===== config.mk =====
export PLATFORM = ihp-sg13g2
export DESIGN_NAME = ahb_lite_master
export DESIGN_NICKNAME = d
export VERILOG_FILES = /design/src/rtl/ahb_lite_master.sv
export SDC_FILE = /design/constraint.sdc
export NUM_CORES = 1
export LEC_CHECK = 0
export ABC_AREA = 1
export BUFFER_PORTS_ARGS = -buffer_cell sg13g2_buf_2
export CORE_ASPECT_RATIO = 1.75
export CORE_UTILIZATION = 51
export DETAILED_ROUTE_END_ITERATION = 6
export GPL_TIMING_DRIVEN = 0
export PLACE_DENSITY_LB_ADDON = 0.12
export SYNTH_ARGS = -nofsm -noshare
export SYNTH_HDL_FRONTEND = slang
export SYNTH_SLANG_ARGS = --single-unit

===== constraint.sdc =====
create_clock -name clk -period 1.12 [get_ports clk]
set_input_delay 0.224 -clock clk [delete_from_list [all_inputs] [get_ports clk]]
set_output_delay 0.224 -clock clk [all_outputs]
set_load 0.05 [all_outputs]

===== src/rtl/ahb_lite_master.sv =====
// AHB-Lite single-master initiator: command/response stream to pipelined SINGLE transfers.
// Optional AHB_MST_ERR_CANCEL_EN cancels the pipelined address phase on a two-cycle HRESP error.
module ahb_lite_master #(
    parameter int ADDR_WIDTH = 32,
    parameter int DATA_WIDTH = 32
) (
    input  logic                  clk,
    input  logic                  rst_n,
    input  logic                  cmd_valid,
    output logic                  cmd_ready,
    input  logic                  cmd_write,
    input  logic [ADDR_WIDTH-1:0] cmd_addr,
    input  logic [1:0]            cmd_size,
    input  logic [DATA_WIDTH-1:0] cmd_wdata,
    output logic                  rsp_valid,
    output logic [DATA_WIDTH-1:0] rsp_rdata,
    output logic                  rsp_err,
    output logic [ADDR_WIDTH-1:0] HADDR,
    output logic [1:0]            HTRANS,
    output logic                  HWRITE,
    output logic [2:0]            HSIZE,
    output logic [2:0]            HBURST,
    output logic [DATA_WIDTH-1:0] HWDATA,
    input  logic [DATA_WIDTH-1:0] HRDATA,
    input  logic                  HREADY,
    input  logic                  HRESP
);

    // Handshake: a command transfers on the rising edge where cmd_valid && cmd_ready;
    // cmd_ready never depends on cmd_valid. rsp_valid is a one-cycle pulse with no backpressure.

    localparam logic [1:0] HTRANS_IDLE   = 2'b00;
    localparam logic [1:0] HTRANS_NONSEQ = 2'b10;

    logic                  ap_valid_q, ap_valid_d;
    logic [ADDR_WIDTH-1:0] ap_addr_q,  ap_addr_d;
    logic                  ap_write_q, ap_write_d;
    logic [1:0]            ap_size_q,  ap_size_d;
    logic [DATA_WIDTH-1:0] ap_wdata_q, ap_wdata_d;

    logic                  dp_valid_q, dp_valid_d;
    logic                  dp_write_q, dp_write_d;
    logic [DATA_WIDTH-1:0] dp_wdata_q, dp_wdata_d;

    logic                  rsp_valid_q, rsp_valid_d;
    logic [DATA_WIDTH-1:0] rsp_rdata_q, rsp_rdata_d;
    logic                  rsp_err_q,   rsp_err_d;

    logic                  hold_ap;
    logic                  cmd_fire;
    logic                  ap_adv;
    logic                  dp_done;
    logic [1:0]            size_norm;

`ifdef AHB_MST_ERR_CANCEL_EN
    // cancel_q covers the second error cycle, after HREADY has already risen.
    logic cancel_q, cancel_d;
    logic dp_err_first;

    assign dp_err_first = dp_valid_q && HRESP && !HREADY;
    assign hold_ap      = dp_err_first || cancel_q;

    always_comb begin
        cancel_d = cancel_q;
        if (dp_err_first) begin
            cancel_d = 1'b1;
        end else if (HREADY) begin
            cancel_d = 1'b0;
        end
    end

    always_ff @(posedge clk or negedge rst_n) begin
        if (!rst_n) begin
            cancel_q <= 1'b0;
        end else begin
            cancel_q <= cancel_d;
        end
    end
`else
    assign hold_ap = 1'b0;
`endif

    assign cmd_ready = (!ap_valid_q || (HREADY && !(dp_valid_q && HRESP))) && !hold_ap;
    assign cmd_fire  = cmd_valid && cmd_ready;
    assign ap_adv    = ap_valid_q && HREADY && !hold_ap;
    assign dp_done   = dp_valid_q && HREADY;
    assign size_norm = (cmd_size == 2'b11) ? 2'b00 : cmd_size;

    always_comb begin
        ap_valid_d  = ap_valid_q;
        ap_addr_d   = ap_addr_q;
        ap_write_d  = ap_write_q;
        ap_size_d   = ap_size_q;
        ap_wdata_d  = ap_wdata_q;
        dp_valid_d  = dp_valid_q;
        dp_write_d  = dp_write_q;
        dp_wdata_d  = dp_wdata_q;
        rsp_valid_d = 1'b0;
        rsp_rdata_d = '0;
        rsp_err_d   = 1'b0;

        // Address stage empties or hands over, then refills from an accepted command.
        if (ap_adv || !ap_valid_q) begin
            ap_valid_d = cmd_fire;
            if (cmd_fire) begin
                ap_addr_d  = cmd_addr;
                ap_write_d = cmd_write;
                ap_size_d  = size_norm;
                ap_wdata_d = cmd_wdata;
            end
        end

        if (HREADY) begin
            dp_valid_d = ap_adv;
            if (ap_adv) begin
                dp_write_d = ap_write_q;
                dp_wdata_d = ap_wdata_q;
            end
        end

        if (dp_done) begin
            rsp_valid_d = 1'b1;
            rsp_err_d   = HRESP;
            rsp_rdata_d = dp_write_q ? '0 : HRDATA;
        end
    end

    always_ff @(posedge clk or negedge rst_n) begin
        if (!rst_n) begin
            ap_valid_q  <= 1'b0;
            ap_addr_q   <= '0;
            ap_write_q  <= 1'b0;
            ap_size_q   <= 2'b00;
            ap_wdata_q  <= '0;
            dp_valid_q  <= 1'b0;
            dp_write_q  <= 1'b0;
            dp_wdata_q  <= '0;
            rsp_valid_q <= 1'b0;
            rsp_rdata_q <= '0;
            rsp_err_q   <= 1'b0;
        end else begin
            ap_valid_q  <= ap_valid_d;
            ap_addr_q   <= ap_addr_d;
            ap_write_q  <= ap_write_d;
            ap_size_q   <= ap_size_d;
            ap_wdata_q  <= ap_wdata_d;
            dp_valid_q  <= dp_valid_d;
            dp_write_q  <= dp_write_d;
            dp_wdata_q  <= dp_wdata_d;
            rsp_valid_q <= rsp_valid_d;
            rsp_rdata_q <= rsp_rdata_d;
            rsp_err_q   <= rsp_err_d;
        end
    end

    assign HTRANS    = (ap_valid_q && !hold_ap) ? HTRANS_NONSEQ : HTRANS_IDLE;
    assign HADDR     = ap_addr_q;
    assign HWRITE    = ap_write_q;
    assign HSIZE     = {1'b0, ap_size_q};
    assign HBURST    = 3'b000;
    assign HWDATA    = dp_valid_q ? dp_wdata_q : '0;
    assign rsp_valid = rsp_valid_q;
    assign rsp_rdata = rsp_rdata_q;
    assign rsp_err   = rsp_err_q;

endmodule

===== ihp-sg13g2_excerpts/config.mk =====
# From ihp-sg13g2/config.mk (excerpt)
# The design's config.mk overrides what is set with ?=.
export DONT_USE_CELLS += \
sg13g2_lgcp_1 \
sg13g2_sighold \
sg13g2_slgcp_1 \
sg13g2_dfrbp_2
export CORE_MARGIN ?= 17.5
export PLACE_DENSITY ?= 0.65
export MIN_ROUTING_LAYER    ?= Metal2
export MAX_ROUTING_LAYER    ?= Metal5

===== ihp-sg13g2_excerpts/tech.lef =====
# From ihp-sg13g2/lef/sg13g2_tech.lef (excerpt)
LAYER Metal1
  TYPE ROUTING ;
  DIRECTION HORIZONTAL ;
  PITCH 0.42 ;
  WIDTH 0.16 ;
END Metal1
LAYER Metal2
  TYPE ROUTING ;
  DIRECTION VERTICAL ;
  PITCH 0.48 ;
  WIDTH 0.20 ;
END Metal2
LAYER Metal3
  TYPE ROUTING ;
  DIRECTION HORIZONTAL ;
  PITCH 0.42 ;
  WIDTH 0.20 ;
END Metal3
LAYER Metal4
  TYPE ROUTING ;
  DIRECTION VERTICAL ;
  PITCH 0.48 ;
  WIDTH 0.20 ;
END Metal4
LAYER Metal5
  TYPE ROUTING ;
  DIRECTION HORIZONTAL ;
  PITCH 0.42 ;
  WIDTH 0.20 ;
END Metal5
# From ihp-sg13g2/lef/sg13g2_stdcell.lef (excerpt)
SITE CoreSite
  CLASS CORE ;
  SIZE 0.48 BY 3.78 ;
END CoreSite

===== ihp-sg13g2_excerpts/setRC.tcl =====
# From ihp-sg13g2/setRC.tcl (excerpt)
# kohm/um and pF/um, for estimates until the routed wires are extracted.
set_layer_rc -layer Metal2 -resistance 2.53519E-03 -capacitance 1.69121E-04
set_layer_rc -layer Metal3 -resistance 1.54329E-03 -capacitance 1.82832E-04
set_layer_rc -layer Metal4 -resistance 6.31424E-04 -capacitance 1.66454E-04
set_layer_rc -layer Metal5 -resistance 6.84051E-04 -capacitance 8.57431E-05
set_wire_rc -signal -resistance 2.07259E-03 -capacitance 1.73072E-04
set_wire_rc -clock -resistance 2.48603E-03 -capacitance 1.44812E-04

===== ihp-sg13g2_excerpts/cells.lib =====
/* Excerpt of the cell library that the flow read, with its values unchanged. Cells: for some kinds
   of gate, the type with the most total area after synthesis of the first run. It also covers part
   of the worst setup path after layout of the first run. Some of that path's arcs have their delay
   table, with only the index points near the path's slews and loads. Other cells, attributes and
   tables are omitted. */
/* ihp-sg13g2/lib/sg13g2_stdcell_typ_1p20V_25C.lib */
library (sg13g2_stdcell_typ_1p20V_25C) {
  delay_model : table_lookup;
  capacitive_load_unit (1,pf);
  leakage_power_unit : "1pW";
  time_unit : "1ns";
  voltage_unit : "1V";
  input_threshold_pct_fall : 50;
  input_threshold_pct_rise : 50;
  nom_temperature : 25;
  nom_voltage : 1.2;
  output_threshold_pct_fall : 50;
  output_threshold_pct_rise : 50;
  slew_lower_threshold_pct_fall : 20;
  slew_lower_threshold_pct_rise : 20;
  slew_upper_threshold_pct_fall : 80;
  slew_upper_threshold_pct_rise : 80;
  operating_conditions (sg13g2_stdcell_typ_1p20V_25C) {
    process : 1;
    temperature : 25;
    voltage : 1.2;
  }
  lu_table_template (TIMING_DELAY_7x7ds1) {
    variable_1 : input_net_transition;
    variable_2 : total_output_net_capacitance;
  }
  cell (sg13g2_and2_1) {
    area : 9.072;
    pin (X) {
      direction : "output";
      function : "(A*B)";
      timing () {
        related_pin : "A";
        timing_sense : positive_unate;
        timing_type : combinational;
        cell_fall (TIMING_DELAY_7x7ds1) {
          index_1 ("0.0186, 0.0966");
          index_2 ("0.001, 0.0234");
          values ( \
            "0.0563805, 0.112298", \
            "0.0899375, 0.147249" \
          );
        }
      }
    }
    pin (A) {
      direction : "input";
      capacitance : 0.00254256;
    }
    pin (B) {
      direction : "input";
      capacitance : 0.00253612;
    }
  }
  cell (sg13g2_buf_16) {
    area : 45.36;
    pin (X) {
      direction : "output";
      function : "A";
      timing () {
        related_pin : "A";
        timing_sense : positive_unate;
        timing_type : combinational;
        cell_fall (TIMING_DELAY_7x7ds1) {
          index_1 ("0.0186, 0.0966, 0.174");
          index_2 ("0.001, 0.3744, 0.624");
          values ( \
            "0.0631229, 0.12956, 0.165312", \
            "0.100157, 0.167888, 0.203552", \
            "0.124746, 0.194519, 0.230303" \
          );
        }
      }
    }
    pin (A) {
      direction : "input";
      capacitance : 0.0170499;
    }
  }
  cell (sg13g2_buf_8) {
    area : 23.5872;
    pin (X) {
      direction : "output";
      function : "A";
      timing () {
        related_pin : "A";
        timing_sense : positive_unate;
        timing_type : combinational;
        cell_fall (TIMING_DELAY_7x7ds1) {
          index_1 ("0.0186, 0.0966");
          index_2 ("0.001, 0.1872");
          values ( \
            "0.0630408, 0.128584", \
            "0.100198, 0.166951" \
          );
        }
      }
    }
    pin (A) {
      direction : "input";
      capacitance : 0.00856578;
    }
  }
  cell (sg13g2_dfrbpq_1) {
    area : 48.9888;
    cell_leakage_power : 510.516;
    pin (Q) {
      direction : "output";
      function : "IQ";
    }
    pin (CLK) {
      direction : "input";
      capacitance : 0.00276968;
    }
    pin (D) {
      direction : "input";
      capacitance : 0.00141962;
    }
    pin (RESET_B) {
      direction : "input";
      capacitance : 0.00508666;
    }
    ff (IQ,IQN) {
      clear : "RESET_B'";
      clocked_on : "CLK";
      next_state : "D";
    }
  }
  cell (sg13g2_dfrbpq_2) {
    area : 50.8032;
    pin (Q) {
      direction : "output";
      function : "IQ";
      timing () {
        related_pin : "CLK";
        timing_sense : non_unate;
        timing_type : rising_edge;
        cell_rise (TIMING_DELAY_7x7ds1) {
          index_1 ("0.0186, 0.0966");
          index_2 ("0.001, 0.0468");
          values ( \
            "0.167479, 0.239245", \
            "0.205028, 0.276785" \
          );
        }
      }
    }
    pin (CLK) {
      direction : "input";
      capacitance : 0.00277906;
    }
    pin (D) {
      direction : "input";
      capacitance : 0.00142328;
    }
    pin (RESET_B) {
      direction : "input";
      capacitance : 0.00513072;
    }
    ff (IQ,IQN) {
      clear : "RESET_B'";
      clocked_on : "CLK";
      next_state : "D";
    }
  }
  cell (sg13g2_inv_1) {
    area : 5.4432;
    cell_leakage_power : 63.0032;
    pin (Y) {
      direction : "output";
      function : "!(A)";
    }
    pin (A) {
      direction : "input";
      capacitance : 0.00286745;
    }
  }
  cell (sg13g2_mux2_1) {
    area : 18.144;
    cell_leakage_power : 246.339;
    pin (X) {
      direction : "output";
      function : "(!S*A0)+(S*A1)";
    }
    pin (A0) {
      direction : "input";
      capacitance : 0.00278055;
    }
    pin (A1) {
      direction : "input";
      capacitance : 0.00288461;
    }
    pin (S) {
      direction : "input";
      capacitance : 0.00505031;
    }
  }
  cell (sg13g2_nand2_1) {
    area : 7.2576;
    cell_leakage_power : 81.2456;
    pin (Y) {
      direction : "output";
      function : "!(A*B)";
    }
    pin (A) {
      direction : "input";
      capacitance : 0.00288593;
    }
    pin (B) {
      direction : "input";
      capacitance : 0.00297812;
    }
  }
  cell (sg13g2_nand2_2) {
    area : 10.8864;
    pin (Y) {
      direction : "output";
      function : "!(A*B)";
      timing () {
        related_pin : "A";
        timing_sense : negative_unate;
        timing_type : combinational;
        cell_fall (TIMING_DELAY_7x7ds1) {
          index_1 ("0.0186, 0.0966");
          index_2 ("0.001, 0.0468");
          values ( \
            "0.027759, 0.128487", \
            "0.0486642, 0.169885" \
          );
        }
      }
    }
    pin (A) {
      direction : "input";
      capacitance : 0.00559162;
    }
    pin (B) {
      direction : "input";
      capacitance : 0.00571313;
    }
  }
  cell (sg13g2_nor2b_1) {
    area : 9.072;
    cell_leakage_power : 130.258;
    pin (Y) {
      direction : "output";
      function : "!(A+!B_N)";
    }
    pin (A) {
      direction : "input";
      capacitance : 0.00292348;
    }
    pin (B_N) {
      direction : "input";
      capacitance : 0.00226593;
    }
  }
}

# The excerpt's cells in the synthesized netlist of the first run
synth_cell_usage:
  columns: ["cell", "count", "area_um2"]
  rows:
  - ["dfrbpq_1", 136, 6662.5]
  - ["nand2_1", 151, 1095.9]
  - ["mux2_1", 33, 598.8]
  - ["nor2b_1", 33, 299.4]
  - ["nand2_2", 19, 206.8]
  - ["inv_1", 37, 201.4]
  - ["buf_16", 3, 136.1]
  - ["buf_8", 5, 117.9]
  - ["and2_1", 1, 9.1]
  - ["types not in the excerpt (9)", 116, 1154.0]
  - ["all cells", 534, 10481.8]

# Worst setup path after layout of the first run, arc by arc
# With extracted wires. A load is pins plus wire; the timer also models wire resistance, so a delay can differ from the table's value at that load.
layout_launch:
  kind: "register -> output"
  launch_clk_at_ns: 0.3564
layout_path_arcs:
  columns: ["cell", "arc", "edge_in_out", "wire_delay_in_ns", "input_slew_ns", "load_pF", "cell_delay_ns"]
  rows:
  - ["dfrbpq_2", "CLK -> Q", "rise -> rise", 0.0000, 0.0227, 0.0141, 0.1899]
  - ["nand2_2", "A -> Y", "rise -> fall", 0.0002, 0.0419, 0.0128, 0.0615]
  - ["buf_8", "A -> X", "fall -> fall", 0.0002, 0.0518, 0.0232, 0.0866]
  - ["buf_16", "A -> X", "fall -> fall", 0.0004, 0.0250, 0.0222, 0.0699]
  - ["buf_16", "A -> X", "fall -> fall", 0.0001, 0.0203, 0.0316, 0.0692]
  - ["buf_16", "A -> X", "fall -> fall", 0.0008, 0.0218, 0.0283, 0.0694]
  - ["buf_16", "A -> X", "fall -> fall", 0.0005, 0.0212, 0.0145, 0.0668]
  - ["and2_1", "A -> X", "fall -> fall", 0.0002, 0.0188, 0.0099, 0.0787]
  - ["buf_8", "A -> X", "fall -> fall", 0.0001, 0.0402, 0.0519, 0.0910]
layout_capture:
  arrival_time_ns: 1.1426
  required_ns: 0.8960
  path_slack_ns: -0.2466

==> flow_metrics.tcl, run 1 <==
set metrics [dict create \
    tap_cells 0 \
    avgSynthCellArea_um2 19.6 \
    gr-total-overflow 0 \
    clkSinkCount 136 \
    drt_iter0_markers 280 \
    path_common_cell "buf_16" \
    core_mm2 0.0200 \
    area_delta_synth_final_pct 56.1 \
    clkTransAtPathRegs_ns 0.02 \
    layout_commonest_cell "buf_2" \
    path_class "reg -> out" \
    cts_buffers 49 \
    io_buffers 205 \
    relSlewSlack 0.898 \
    nets 998 \
    pre_cts_slack_ns -0.528 \
    cts_tree "built" \
    synth.distinct_cells 18 \
    tns_ns -4.79 \
    die_area_mm2 0.0322 \
    vdd_drop_max_mv 15.3 \
    worst_hold_path_type "in -> reg" \
    fin_ws_ns -0.247 \
    metal3_usage 0.163 \
    syn_inst 534 \
    startpoint_type "flop" \
    power.total_uw 17900 \
    drc 0 \
    fin_cells 900 \
    gr-usage-metal2 0.288 \
    cpMaxStageDelayCell "dfrbpq_2" \
    syn_area_mm2 0.0105 \
    period_share 1.22 \
    vias 5124 \
    skew_ns 0.00627 \
    drive_above_1_share 0.452 \
    wl_per_cell_um 31.2 \
    antennaDiodeCount 0 \
    num_io_pins 212 \
    postLayoutCellArea_mm2 0.0164 \
    cp.arrival_ns 1.14 \
    die_h_um 225 \
    post_dp_cell_area_mm2 0.0128 \
    power.leakage_uw 0.419 \
    fillers 693 \
    metal4_length_um 925 \
    setup_viol_count_final 81 \
    drv_slew 0 \
    drv_fanout 1 \
    endpoint_kind "output pin" \
    htree_num_levels 5 \
    antenna_found_initial 0 \
    worstMarginPinSlew_ns 0.255 \
    ant_nets 0 \
    drv_cap 0 \
    outcome "finished, violations left" \
    first_pass_iters 4 \
    wl_metal3_um 11700 \
    drt_wl_total_um 28000 \
    start_util 0.524 \
    die_width_um 143 \
    clock_latency_ns 0.36 \
    rsz0062_at_grt "yes" \
    powerDensity_mw_per_mm2 1090 \
    grt_pass1_vias 5260 \
    grt_util_metal4 0 \
    dp_cells 802 \
    drt-vias-per-instance 5.69 \
    row_count 49 \
    routedLengthmetal2_um 15400 \
    cp_max_fo 4 \
    grt_pass1_wl_um 39500 \
    cp_data_required_time_ns 0.90 \
    max_freq_ghz 0.732 \
    yosysWarningCount 1 \
    yosysSeqAreaShare 0.636 \
    busiest_layer "Metal2" \
    hpwlAfterDp_um 18800 \
    clk_path_buf_depth 3 \
    finalHoldViolCount 0 \
    synth-seq-cells 136 \
    final_cell_mix "buf_2 (188), dfrbpq_1 (134), nand2_1 (113)" \
    violations "fanout limit, setup timing" \
    grt_usage 0.110 \
    worstPathCellList "nand2_2, buf_8, buf_16, buf_16, buf_16, buf_16, and2_1, buf_8" \
    root_buffer "buf_8" \
    gp_congestion 0.605 \
    fin_crit_ns 1.37 \
    grt_max_degree 17 \
    crit_path_max_incr_delay_ns 0.19 \
]
path summary, 6_finish.rpt:
path                                        to            from  slack (ns)  depth (start not counted)
worst max-delay path                 cmd_ready      ap_valid_q       -0.25                          8
worst min-delay path              rsp_rdata[1]       HRDATA[1]        0.02                          2
worst max register to register       HADDR[17]      ap_valid_q       -0.10                         11
worst min register to register  ap_wdata_q[30]  ap_wdata_q[30]        0.28                          2
max in group asynchronous            HADDR[22]           rst_n        0.18                          5
min in group asynchronous             HADDR[1]           rst_n        0.33                          2
layer usage:
metal	vias to the layer above	share of wire
Metal5	-	0
Metal4	0	0.033
Metal3	117	0.42
Metal2	2428	0.55
Metal1	2579	-
final cells by class:
cell class / count / area (um^2) / share of cell area
multi-input cells: 310 / 3130 / 0.191
flip-flops and latches: 136 / 6670 / 0.407
clock buffers: 49 / 1500 / 0.0919
tie cells: 5 / 36.3 / 0.00222
inverters: 37 / 259 / 0.0159
clock inverters: 8 / 43.5 / 0.00266
repair buffers: 306 / 3790 / 0.232
plain buffers: 49 / 929 / 0.0568
repair_timing:
item / in CTS / in global routing
gates cloned: 0 / 0
setup endpoints to repair: 89 / 126
setup buffers: 12 / 14
gates resized for setup: 221 / 35
endpoints found under the hold margin: 16 / 5
hold buffers: 16 / 5
pin swaps: 0 / 3
synthesized netlist by cell type (all sizes together):
| master | n | area [um^2] |
|---|---|---|
| nand2 | 170 | 1300 |
| dfrbpq | 136 | 6660 |
| nand4 | 67 | 729 |
| buf | 50 | 621 |
| inv | 37 | 201 |
| mux2 | 33 | 599 |
| nor2b | 33 | 299 |
| nand3 | 2 | 18.1 |
| nor2 | 2 | 14.5 |
| and2 | 1 | 9.07 |
| nand2b | 1 | 9.07 |
| o21ai | 1 | 9.07 |
| tielo | 1 | 7.26 |
state kept, by name, summed over array words and instances (netlist names):
register / count
rsp_rdata: 32
dp_valid_q: 1
ap_valid_q: 1
rsp_valid: 1
ap_wdata_q: 32
ap_size_q: 2
HWRITE: 1
dp_write_q: 1
HADDR: 32
rsp_err: 1
dp_wdata_q: 32
power breakdown:
part	internal (uW)	switching (uW)
sequential	7800	400
combinational	1720	1960
clock	4250	1780
worst max-delay path: cells and delay by family (launching register included):
family / cells / cell delay (ns)
buffers and inverters: 6 / 0.46
DFF: 1 / 0.19
and+or+nand+nor: 2 / 0.14
through the flow:
step                      hold slack (ns)   util
final                              0.0151  0.818
after global routing             -0.00848  0.818
after CTS                       0.0000293  0.802
after detailed placement            0.277  0.640
after global placement              0.274  0.618
after floorplan                     0.264      -
cells by family (layout without fill, tap and decap cells):
family | Yosys count | after routing | synth area share
simple gates | 276 | 276 | 0.227
mux | 33 | 33 | 0.0571
buf+inv | 87 | 449 | 0.0784
flops | 136 | 136 | 0.636
other cells | 1 | 5 | 0.000692
compound gates | 1 | 1 | 0.000866
Note: power is estimated with default switching activity, not from simulation.
==> run 2, diff against run 1 <==
--- a/config.mk
+++ b/config.mk
@@ -5,10 +5,9 @@
 export SDC_FILE = /design/constraint.sdc
 export NUM_CORES = 1
 export LEC_CHECK = 0
-export ABC_AREA = 1
 export BUFFER_PORTS_ARGS = -buffer_cell sg13g2_buf_2
 export CORE_ASPECT_RATIO = 1.75
-export CORE_UTILIZATION = 51
+export CORE_UTILIZATION = 32
 export DETAILED_ROUTE_END_ITERATION = 6
 export GPL_TIMING_DRIVEN = 0
 export PLACE_DENSITY_LB_ADDON = 0.12
==> flow_metrics.tcl, run 2 <==
set metrics [dict create \
    outcome "finished, violations left" \
    violations "fanout limit, setup timing" \
    ant_nets 0 \
    finalHoldViolCount 0 \
    skew_ns 0.0139 \
    pre_cts_slack_ns -0.590 \
    yosysSeqAreaShare 0.703 \
    num_io_pins 212 \
    cts_tree "built" \
    metal4_length_um 12 \
    start_util 0.328 \
    hpwlAfterDp_um 16300 \
    synth-main-ff-cell "dfrbpq_1" \
    drive_above_1_share 0.434 \
    synth.most_common_cell "dfrbpq_1" \
    synth_compound_area_frac 0.00191 \
    fin_ws_ns -0.0814 \
    gr-total-overflow 0 \
    worstHoldPathCells 2 \
    synth_comb_area_leader "multiplexers" \
    cp.arrival_ns 0.98 \
    cp_max_fo 8 \
    grt_max_degree 17 \
    period_share 1.07 \
    path_class "reg -> out" \
    vdd_drop_max_mv 13.5 \
    worst_hold_path_type "in -> reg" \
    cp_data_required_time_ns 0.90 \
    drt_wl_total_um 21400 \
    synth.top_cell.area_share 0.703 \
    antennaDiodeCount 0 \
    r2r-end "HADDR[21]" \
    die_h_um 263 \
    area_delta_synth_final_pct 57.7 \
    io_buffers 206 \
    gp_congestion 0.596 \
    synth-seq-cells 136 \
    max_freq_ghz 0.832 \
    r2r_setup_slack_ns -0.04 \
    drt-vias-per-instance 5.15 \
    fin_hold_ws_ns 0.0327 \
    die_width_um 165 \
    reg2reg_from "dp_valid_q" \
    row_count 59 \
    htree_num_levels 5 \
    routedLengthmetal2_um 11300 \
    synth.area.top_cells "dfrbpq_1 (70%), mux2_1 (19%), and2_1 (6.3%)" \
    avgSynthCellArea_um2 27.8 \
    min_from "HRESP" \
    min_to "rsp_err" \
    synth_xor_area_frac 0 \
    cts_buffers 49 \
    drv_slew 0 \
    antenna_found_initial 0 \
    synth_top_area_cell "dfrbpq_1" \
    syn_area_mm2 0.00948 \
    drv_fanout 1 \
    fin_crit_ns 1.20 \
    wl_per_cell_um 30.8 \
    rsz0062_at_grt "yes" \
    powerDensity_mw_per_mm2 1180 \
    die_area_mm2 0.0434 \
    clkTransAtPathRegs_ns 0.02 \
    synthMuxAreaShare 0.191 \
    grt_usage 0.0670 \
    clock_latency_ns 0.37 \
    first_pass_iters 4 \
    relSlewSlack 0.905 \
    synth-simple-area-share 0.0716 \
    syn_inst 341 \
    synth.distinct_cells 15 \
    ys_top_cells_by_count "dfrbpq_1 (136), mux2_1 (100), and2_1 (66)" \
    drt_iter0_markers 104 \
    worstMarginPinSlew_ns 0.238 \
    drv_cap 0 \
    drc 0 \
    startpoint_type "flop" \
    grt_pass1_vias 4259 \
    nets 791 \
    r2r_cells 10 \
    power.leakage_uw 1.03 \
    setup_viol_count_final 48 \
    final_cell_mix "buf_2 (182), dfrbpq_1 (136), mux2_1 (100)" \
    wl_metal3_um 10100 \
    endpoint_kind "output pin" \
    layout_commonest_cell "buf_2" \
    grt_pass1_wl_um 31500 \
    root_buffer "buf_8" \
    core_mm2 0.0289 \
    clkSinkCount 136 \
    tap_cells 0 \
    yosysWarningCount 1 \
    vias 3567 \
    clk_path_buf_depth 3 \
]
run 2: cell types whose count changed after synthesis, moves of 3 or more:
cell / previous run / this run
buf_1: 26 / 10
buf_16: 3 / 0
nand2_1: 151 / 3
and2_1: 1 / 66
nor2b_1: 33 / 2
nand2_2: 19 / 0
nand4_1: 67 / 0
mux2_1: 33 / 100
buf_2: 10 / 7
inv_1: 37 / 2
run 2: repair_timing:
action                     4_1_cts  5_1_grt
pin swaps                        1        3
hold buffers                    32        9
gates resized for setup        114       22
hold endpoints to repair        32        9
setup buffers                    2        4
setup endpoints to repair      113      133
run 2: cell families (layout without fill, tap and decap cells):
kind of cell,Yosys count,count (layout)
other,1,5
buffers and inverters,27,375
and+or+nand+nor,75,75
AOI/OAI and AO/OA,2,2
muxes,100,100
DFF,136,136
run 2: worst max-delay path, cell delays in order, from the launching register on:
cell	delay, ns
dfrbpq_1	0.18
buf_8	0.09
buf_8	0.08
buf_16	0.07
and2_1	0.10
buf_8	0.10
run 2: area by class of cell:
cell class | count | area (um^2)
Clock buffer | 49 | 1500
Timing Repair Buffer | 293 | 3750
Fill cell | 1559 | 14000
Inverter | 2 | 10.9
Clock inverter | 8 | 43.5
Tie cell | 5 | 36.3
Multi-Input combinational cell | 177 | 2530
Buffer | 23 | 412
Sequential cell | 136 | 6660
run 2: metrics by stage:
step | instance area [um^2] | utilization | setup TNS (ns) | total power, uW | std cells
finish | 15000 | 0.517 | -2.34 | 17600 | 693
global route | 15000 | 0.517 | -6.20 | 18200 | 693
CTS | 14600 | 0.505 | -3.45 | 17600 | 682
detailed placement | 11700 | 0.404 | -34.15 | 11000 | 591
global placement | 11400 | 0.394 | -129.97 | 10900 | 551
floorplan | 9510 | - | 0 | 9990 | 345
run 2: worst max-delay path by stage:
stage          startpoint          to  slack [ns]  depth (start not counted)
5_1_grt        dp_valid_q   cmd_ready       -0.16                          5
2_1_floorplan  dp_valid_q   HADDR[12]        0.21                          7
3_3_place_gp        rst_n   HADDR[12]       -1.02                          1
6_report       dp_valid_q  HWDATA[29]       -0.08                          5
3_5_place_dp       HREADY   HADDR[20]       -0.59                          9
4_1_cts        dp_valid_q  HWDATA[21]       -0.11                          5
run 2: metal layers:
layer | GRT usage | share of wire | vias up
Metal1 | - | - | 1957
Metal2 | 0.156 | 0.53 | 1602
Metal3 | 0.115 | 0.47 | 8
Metal4 | 0 | 0.00056 | 0
Metal5 | 0 | 0 | -
run 2: where the power goes:
group	internal, uW	total, uW	switching (uW)
combinational	1760	3450	1690
sequential	7840	8140	308
clock	4250	6000	1750
==> run 3, diff against run 2 <==
--- a/config.mk
+++ b/config.mk
@@ -6,10 +6,9 @@
 export NUM_CORES = 1
 export LEC_CHECK = 0
 export BUFFER_PORTS_ARGS = -buffer_cell sg13g2_buf_2
-export CORE_ASPECT_RATIO = 1.75
+export CORE_ASPECT_RATIO = 1.4
 export CORE_UTILIZATION = 32
 export DETAILED_ROUTE_END_ITERATION = 6
-export GPL_TIMING_DRIVEN = 0
 export PLACE_DENSITY_LB_ADDON = 0.12
 export SYNTH_ARGS = -nofsm -noshare
 export SYNTH_HDL_FRONTEND = slang
==> flow_metrics.tcl, run 3 (synthesized netlist as in run 2, its figures left out) <==
set metrics [dict create \
    num_io_pins 212 \
    grt_pass1_wl_um 32100 \
    tap_cells 0 \
    cts_tree "built" \
    cp.arrival_ns 0.96 \
    metal3_usage 0.112 \
    busiest_layer "Metal2" \
    area_delta_synth_final_pct 53.0 \
    start_util 0.326 \
    rsz0062_at_grt "yes" \
    worstPathCellList "buf_8, buf_16, and2_2, buf_8" \
    p_int_uw 13700 \
    hpwlAfterDp_um 16000 \
    grt_max_degree 17 \
    final_cell_mix "buf_2 (183), dfrbpq_1 (135), mux2_1 (100)" \
    die_width_um 180 \
    grt_usage 0.0673 \
    period_share 1.06 \
    row_count 53 \
    pre_cts_slack_ns -0.0546 \
    io_buffers 206 \
    path_class "reg -> out" \
    drv_cap 0 \
    skew_ns 0.00777 \
    drv_slew 0 \
    p_sw_frac 0.214 \
    relSlewSlack 0.919 \
    powerDensity_mw_per_mm2 1200 \
    clkTransAtPathRegs_ns 0.02 \
    power_frac_clock 0.343 \
    htree_num_levels 5 \
    fin_ws_ns -0.0648 \
    nets 778 \
    clk_path_buf_depth 3 \
    finalHoldViolCount 0 \
    layout_commonest_cell "buf_2" \
    power.leakage_uw 1.06 \
    power_frac_seq 0.468 \
    cp_max_fo 8 \
    grt_util_metal4 0 \
    drv_fanout 1 \
    crit_buf_inv 3 \
    p_switching_uw 3730 \
    clkSinkCount 136 \
    max_freq_ghz 0.844 \
    worst_hold_path_type "in -> reg" \
    endpoint_kind "output pin" \
    cpMaxStageDelayCell "dfrbpq_2" \
    crit_path_max_incr_delay_ns 0.22 \
    vias 3542 \
    antenna_found_initial 0 \
    critPathTopFamily "buffers and inverters" \
    die_area_mm2 0.0431 \
    die_h_um 239 \
    combPwrFrac 0.189 \
    worstMarginPinSlew_ns 0.203 \
    wl_per_cell_um 31.4 \
    gr-total-overflow 0 \
    drc 0 \
    gp_congestion 0.587 \
    violations "fanout limit, setup timing" \
    drt_iter0_markers 145 \
    clock_latency_ns 0.37 \
    antennaDiodeCount 0 \
    cp_data_required_time_ns 0.90 \
    drt_wl_total_um 21400 \
    grt_pass1_vias 4142 \
    vdd_drop_max_mv 10.3 \
    setup_viol_count_final 25 \
    core_mm2 0.0290 \
    fin_crit_ns 1.18 \
    drive_above_1_share 0.440 \
    outcome "finished, violations left" \
    path_common_cell "buf_8" \
    startpoint_type "flop" \
    ant_nets 0 \
    first_pass_iters 4 \
    cts_buffers 49 \
    power.total_uw 17500 \
    gr-usage-metal2 0.163 \
    drt-vias-per-instance 5.21 \
    root_buffer "buf_8" \
]
==> run 3: through the flow <==
step	TNS, ns	hold WS (ns)	instances	utilization	instance area (um^2)
after floorplan	0	0.298	345	-	9510
after CTS	-2.80	0.00250	673	0.494	14300
final	-1.35	0.0530	680	0.500	14500
after global routing	-4.09	0.0149	680	0.500	14500
after global placement	-0.814	0.308	584	0.404	11700
after detailed placement	-1.16	0.310	584	0.404	11700
==> run 3: layout make-up <==
type	count	area (um^2)
Fill cell	1564	14500
Sequential cell	136	6660
Timing Repair Buffer	303	3720
Multi-Input combinational cell	177	2530
Clock buffer	49	1500
Clock inverter	8	43.5
Tie cell	5	36.3
Inverter	2	10.9
==> run 3: power by group through the flow <==
stage	logic (uW)	clock network (uW)	registers, uW
after floorplan	1350	0	8650
after detailed placement	2760	0	8220
after global placement	2740	0	8220
final	3300	6000	8170
after global routing	3480	6350	8250
after CTS	3280	6090	8180
==> run 3: metal layers <==
layer,routed length (um),up-vias
Metal1,-,1930
Metal5,0,-
Metal3,10200,12
Metal2,11100,1600
Metal4,39,0
==> run 3: what timing repair did <==
action | 4_1_cts | 5_1_grt
resized for setup | 78 | 12
pin swaps | 1 | 1
endpoints found under the setup margin | 33 | 40
endpoints found under the hold margin | 29 | 4
setup buffers | 3 | 3
hold buffers | 29 | 4
==> run 3: worst paths after layout <==
| path | from | endpoint | slack (ns) | cells past startpoint |
|---|---|---|---|---|
| hold / removal | cmd_wdata[9] | ap_wdata_q[9] | 0.05 | 2 |
| hold reg to reg | dp_wdata_q[29] | dp_wdata_q[29] | 0.31 | 1 |
| max in group asynchronous | rst_n | HADDR[0] | 0.58 | 3 |
| min in group asynchronous | rst_n | ap_wdata_q[29] | 0.22 | 2 |
| setup / recovery | dp_valid_q | HWDATA[13] | -0.06 | 4 |
| setup reg to reg | dp_valid_q | ap_wdata_q[11] | 0.06 | 7 |
